===== config.mk =====
export PLATFORM = ihp-sg13g2
export DESIGN_NAME = apb_regfile_slave
export DESIGN_NICKNAME = d
export VERILOG_FILES = /design/src/rtl/apb_regfile_slave.sv
export SDC_FILE = /design/constraint.sdc
export NUM_CORES = 2
export LEC_CHECK = 0
export BUFFER_PORTS_ARGS = -buffer_cell sg13g2_buf_2
export CAP_MARGIN = 10
export CORE_ASPECT_RATIO = 1.2
export CORE_MARGIN = 24
export CORE_UTILIZATION = 60
export CTS_BUF_LIST = sg13g2_buf_4 sg13g2_buf_8 sg13g2_buf_16
export DETAILED_ROUTE_END_ITERATION = 8
export PLACE_DENSITY = 0.77
export SYNTH_ARGS = -nofsm -noshare
export SYNTH_HDL_FRONTEND = slang
export SYNTH_SLANG_ARGS = --single-unit

===== constraint.sdc =====
create_clock -name clk -period 3.2 [get_ports clk]
set_input_delay 0.32 -clock clk [delete_from_list [all_inputs] [get_ports clk]]
set_output_delay 0.32 -clock clk [all_outputs]
set_load 0.02 [all_outputs]

===== src/rtl/apb_regfile_slave.sv =====
// rtl/apb_regfile_slave.sv - parametrised APB register-file slave with wait states and error counting
// Optional byte-strobe writes are enabled with `define APB_REGFILE_PSTRB_EN.
module apb_regfile_slave #(
  parameter int ADDR_W      = 8,
  parameter int DATA_W      = 32,
  parameter int DEPTH       = 32,
  parameter int WAIT_CYCLES = 2,
  parameter int SECURE_ONLY = 1
) (
  input  logic                clk,
  input  logic                resetn,
  input  logic                psel,
  input  logic                penable,
  input  logic                pwrite,
  input  logic [ADDR_W-1:0]   paddr,
  input  logic [DATA_W-1:0]   pwdata,
  input  logic [DATA_W/8-1:0] pstrb,
  input  logic [2:0]          pprot,
  output logic                pready,
  output logic [DATA_W-1:0]   prdata,
  output logic                pslverr,
  output logic [7:0]          err_cnt
);

  localparam int STRB_W = DATA_W / 8;
  localparam int OFF_W  = $clog2(STRB_W);
  localparam int IDX_W  = (DEPTH > 1) ? $clog2(DEPTH) : 1;
  localparam int CNT_W  = 4;
  localparam logic [ADDR_W-1:0] OFF_MASK = ADDR_W'((1 << OFF_W) - 1);
  localparam logic [ADDR_W:0]   DEPTH_X  = (ADDR_W + 1)'(DEPTH);

  typedef enum logic [1:0] {
    IDLE   = 2'd0,
    ACCESS = 2'd1,
    RESP   = 2'd2
  } state_t;

  state_t              state_q, state_d;
  logic [CNT_W-1:0]    cnt_q, cnt_d;
  logic [ADDR_W-1:0]   addr_q, addr_d;
  logic                wr_q, wr_d;
  logic [DATA_W-1:0]   wdata_q, wdata_d;
  logic                nsec_q, nsec_d;
  logic                pready_q, pready_d;
  logic                pslverr_q, pslverr_d;
  logic [DATA_W-1:0]   prdata_q, prdata_d;
  logic [7:0]          err_cnt_q, err_cnt_d;
  logic [DATA_W-1:0]   mem_q [DEPTH];
  logic [DATA_W-1:0]   mem_d [DEPTH];

  logic                setup;
  logic                capture;
  logic                enter_resp;
  logic [ADDR_W-1:0]   cur_addr;
  logic                cur_wr;
  logic [DATA_W-1:0]   cur_wdata;
  logic                cur_nsec;
  logic [STRB_W-1:0]   lane_en;
  logic [ADDR_W-1:0]   cur_idx;
  logic [IDX_W-1:0]    widx;
  logic                xfer_err;
  logic                unused_prot;

  assign setup   = psel & ~penable;
  // A setup seen in IDLE or in the response cycle starts a new transfer.
  assign capture = (state_q != ACCESS) & setup;

  // With zero wait states the commit edge is also the capture edge, so use live inputs.
  assign cur_addr  = capture ? paddr  : addr_q;
  assign cur_wr    = capture ? pwrite : wr_q;
  assign cur_wdata = capture ? pwdata : wdata_q;
  assign cur_nsec  = capture ? pprot[1] : nsec_q;

`ifdef APB_REGFILE_PSTRB_EN
  logic [STRB_W-1:0] strb_q, strb_d;
  logic [STRB_W-1:0] cur_strb;
  assign cur_strb = capture ? pstrb : strb_q;
  assign lane_en  = cur_strb;
  always_comb begin
    strb_d = strb_q;
    if (capture) strb_d = pstrb;
  end
  always_ff @(posedge clk or negedge resetn) begin
    if (!resetn) strb_q <= '0;
    else         strb_q <= strb_d;
  end
`else
  logic unused_pstrb;
  assign unused_pstrb = ^pstrb;
  assign lane_en      = '1;
`endif

  assign unused_prot = pprot[0] ^ pprot[2];

  assign cur_idx  = cur_addr >> OFF_W;
  assign widx     = cur_idx[IDX_W-1:0];
  assign xfer_err = ({1'b0, cur_idx} >= DEPTH_X)
                  | (|(cur_addr & OFF_MASK))
                  | ((SECURE_ONLY != 0) & cur_nsec);

  // State register
  always_ff @(posedge clk or negedge resetn) begin
    if (!resetn) begin
      state_q <= IDLE;
      cnt_q   <= '0;
      addr_q  <= '0;
      wr_q    <= 1'b0;
      wdata_q <= '0;
      nsec_q  <= 1'b0;
    end else begin
      state_q <= state_d;
      cnt_q   <= cnt_d;
      addr_q  <= addr_d;
      wr_q    <= wr_d;
      wdata_q <= wdata_d;
      nsec_q  <= nsec_d;
    end
  end

  // Next-state logic
  always_comb begin
    state_d = state_q;
    cnt_d   = cnt_q;
    addr_d  = addr_q;
    wr_d    = wr_q;
    wdata_d = wdata_q;
    nsec_d  = nsec_q;
    case (state_q)
      IDLE, RESP: begin
        if (setup) begin
          addr_d  = paddr;
          wr_d    = pwrite;
          wdata_d = pwdata;
          nsec_d  = pprot[1];
          if (WAIT_CYCLES == 0) begin
            state_d = RESP;
            cnt_d   = '0;
          end else begin
            state_d = ACCESS;
            cnt_d   = CNT_W'(WAIT_CYCLES);
          end
        end else begin
          state_d = IDLE;
        end
      end
      ACCESS: begin
        if (!psel) begin
          state_d = IDLE;
          cnt_d   = '0;
        end else if (penable) begin
          if (cnt_q <= CNT_W'(1)) begin
            state_d = RESP;
            cnt_d   = '0;
          end else begin
            cnt_d = cnt_q - CNT_W'(1);
          end
        end
      end
      default: begin
        state_d = IDLE;
        cnt_d   = '0;
      end
    endcase
  end

  assign enter_resp = (state_d == RESP);

  // Output and storage logic, all registered on the edge that enters RESP
  always_comb begin
    pready_d  = enter_resp;
    pslverr_d = enter_resp & xfer_err;
    prdata_d  = '0;
    err_cnt_d = err_cnt_q;
    for (int i = 0; i < DEPTH; i++) mem_d[i] = mem_q[i];
    if (enter_resp) begin
      if (xfer_err) begin
        if (err_cnt_q != 8'hFF) err_cnt_d = err_cnt_q + 8'd1;
      end else if (cur_wr) begin
        for (int b = 0; b < STRB_W; b++) begin
          if (lane_en[b]) mem_d[widx][b*8 +: 8] = cur_wdata[b*8 +: 8];
        end
      end else begin
        prdata_d = mem_q[widx];
      end
    end
  end

  always_ff @(posedge clk or negedge resetn) begin
    if (!resetn) begin
      pready_q  <= 1'b0;
      pslverr_q <= 1'b0;
      prdata_q  <= '0;
      err_cnt_q <= '0;
      for (int i = 0; i < DEPTH; i++) mem_q[i] <= '0;
    end else begin
      pready_q  <= pready_d;
      pslverr_q <= pslverr_d;
      prdata_q  <= prdata_d;
      err_cnt_q <= err_cnt_d;
      for (int i = 0; i < DEPTH; i++) mem_q[i] <= mem_d[i];
    end
  end

  assign pready  = pready_q;
  assign pslverr = pslverr_q;
  assign prdata  = prdata_q;
  assign err_cnt = err_cnt_q;

endmodule

==> impl_results.md <==
- Final setup vio count: 0
- Max-fanout violation count: 1
- Die width: 420 um
- CP Data Arrival Time: 2.89 ns
- CTS sink cnt: 1113
- FF+latch count, synth: 1113
- Synth area leader: dfrbpq_1
- Failing checks: fanout limit
- I/O pin cnt: 94
- Area of the die: 0.207 mm^2
- Min cycle time layout: 2.65 ns
- Headroom to the max-slew limit: 69.3%
- Final hold vios: 0
- Share of cells above drive strength 1: 11.5%
- Fmax: 0.378 GHz
- Total Routed Length: 213000 um
- Most frequent cell after synthesis: dfrbpq_1
- Hpwl dp: 156000 um
- Num CTS Buffers: 189
- GRT Util Overall: 12.9%
- Critical Path Source Type: flip-flop
- PostCTS Resize Cnt: 0
- Req. time, crit path: 3.44 ns
- Avg Vias per Cell: 7.38
- Register area share after synthesis: 54.8%
- Placer congestion estimate: 0.478
- Largest net degree at the start of global routing: 17
- P&R area growth vs syn: 6.24%
- Register Area: 0.0545 mm^2
- PortBufs: 87
- Commonest cells in the netlist: dfrbpq_1, o21ai_1, nand2_1
- Number of global-route vias before repair: 39.5k
- Post-DRT Antenna Nets: 0
- Mapped Cells: 4817
- Yosys cell types: 34
- Syn Nets: 4869
- Die Y: 494 um
- Initial antenna violation count: 7
- Max FO, Critical Path: 7
- First-pass GRT wire length: 311000 um
- Max_cap viols: 0
- Filler instances: 7384
- Drt first-iter violations: 3326
- Max-slew violations: 0
- Clock-pin slew of the registers on the worst-case setup and hold paths: 0.02 ns
- Power Density: 336 mW/mm^2
- CP endpoint kind: flip-flop
- Hold Slack: 0.102 ns
- Hold WC Path Type: input pin to flip-flop
- Mean Syn Cell Area: 20.6 um^2
- TritonCTS clock tree: done
- Final #Nets: 5567
- Clock latency on the worst-skew pair: 0.42 ns
- RSZ-0062 raised after global routing: no
- Worst Skew: 0.0173 ns
- Main synth FF type: dfrbpq_1
- Share of the synthesized area in the top cell type: 54.8%
- First-pass DRT Iterations: 5
- Row cnt: 117
- Crit share post-route: 82.7%
- Vias: 40.8k
- Root Driver: buf_16
- WL/cell: 38.4 um
- Initial Utilization: 60.5%
- Slew @ Worst Pin: 0.770 ns
- Leak pwr: 4490 nW
- Worst vdd ir: 9.71 mV
- Synth warn: 1
- Total core area: 0.164 mm^2
- Fin Setup TNS: 0 ns
- WS Path Type: flip-flop to flip-flop
- CTS H-Tree Depth: 5
- Status: finished, violations left
- GRT overflow: 0
- Post-Syn Area: 0.0994 mm^2
- # DRC: 0
- Synth top area cells: dfrbpq_1, mux2_1, o21ai_1
- Tap cell count: 0
- CTS max path bufs: 4
- Multi-input gate area: 0.0334 mm^2
where the power goes:
part	switching [W]	internal (W)
registers	0.0000811	0.0191
clock network	0.00437	0.00918
logic	0.00174	0.00103
total	0.00619	0.0293
metal layers:
layer / track usage (%) / wire (um) / vias to the layer above
Metal2: 32.3 / 106000 / 19900
Metal1: - / - / 19000
Metal5: 0 / 184 / -
Metal3: 19.5 / 89200 / 1819
Metal4: 1.28 / 16800 / 24
placed cells by master (no fill, tap or decap), types with 13 or more instances in the layout:
cell type,synthesis,final
nand2_2,190,190
o21ai_1,1004,1004
and4_1,65,65
nor2_1,42,42
a21oi_1,99,99
buf_8,152,14
buf_16,112,202
dlygate4sd3_1,0,13
nand2_1,846,846
mux2_1,554,554
buf_2,52,192
dfrbpq_1,1113,1113
and2_1,43,43
a22oi_1,259,259
buf_4,99,29
buf_1,117,791
what timing repair did:
action / CTS / global route
hold buffers: 0 / 13
setup buffers: 0 / 0
setup endpoints to repair: 0 / 0
hold endpoints to repair: 0 / 13
critical path, stage by stage (launching register included):
cell and delay [ns]:
dfrbpq_1 0.23, nand2b_1 0.21, nand2_2 0.13, buf_1 0.21, nand4_1 0.24, a22oi_1 0.54, buf_4 0.32, buf_2 0.22
a22oi_1 0.12, and4_1 0.11, a21oi_1 0.14
kinds of logic (layout without fill, tap and decap cells):
logic type / Yosys count / count (layout) / synth area share [%]
multiplexers: 554 / 554 / 10.1
XOR/XNOR: 6 / 6 / 0.0876
AND/OR/NAND/NOR: 1233 / 1233 / 10.4
AO/OA/AOI/OAI: 1371 / 1371 / 13.0
buffers and inverters: 540 / 1250 / 11.5
flip-flops: 1113 / 1113 / 54.8
other: 0 / 2 / 0
worst paths after layout:
kind                                   startpoint  cells past startpoint  slack [ns]                     end
setup reg to reg             state_q[0]$_DFF_PN0_                     10        0.55    prdata[11]$_DFF_PN0_
max in group asynchronous                  resetn                      6        1.81  mem_q[739]$_DFFE_PN0P_
setup / recovery             state_q[0]$_DFF_PN0_                     10        0.55    prdata[11]$_DFF_PN0_
hold reg to reg            mem_q[614]$_DFFE_PN0P_                      2        0.28  mem_q[614]$_DFFE_PN0P_
min in group asynchronous                  resetn                      2        0.40  mem_q[345]$_DFFE_PN0P_
hold / removal                           paddr[1]                      2        0.10   addr_q[1]$_DFFE_PN0P_
area by class of cell:
type	count	share of cell area (%)
diodes	2	0.0103
clock buffers	202	8.67
clock inverters	1	0.00515
inverters	8	0.0412
multi-input cells	3164	31.7
flip-flops and latches	1113	51.6
repair buffers	1039	8.00
registers in the layout, summed over array words and instances, names as in the netlist:
register,flops
addr_q,8
state_q,1
wdata_q,32
pready,1
nsec_q,1
cnt_q,4
wr_q,1
mem_q,1024
pslverr,1
err_cnt,8
prdata,32
through the flow:
stage / util (%) / area [um^2] / std cells / setup slack (ns) / total power, W
6_report: 64.3 / 106000 / 5529 / 0.552 / 0.0355
4_1_cts: 64.2 / 105000 / 5514 / 0.561 / 0.0354
2_1_floorplan: - / 99400 / 4817 / 1.56 / 0.0212
3_5_place_dp: 58.6 / 96200 / 5311 / 0.445 / 0.0220
5_1_grt: 64.3 / 106000 / 5529 / 0.337 / 0.0361
3_3_place_gp: 58.6 / 96200 / 5311 / 0.476 / 0.0220
No activity file was read; power rests on OpenSTA's default activity.
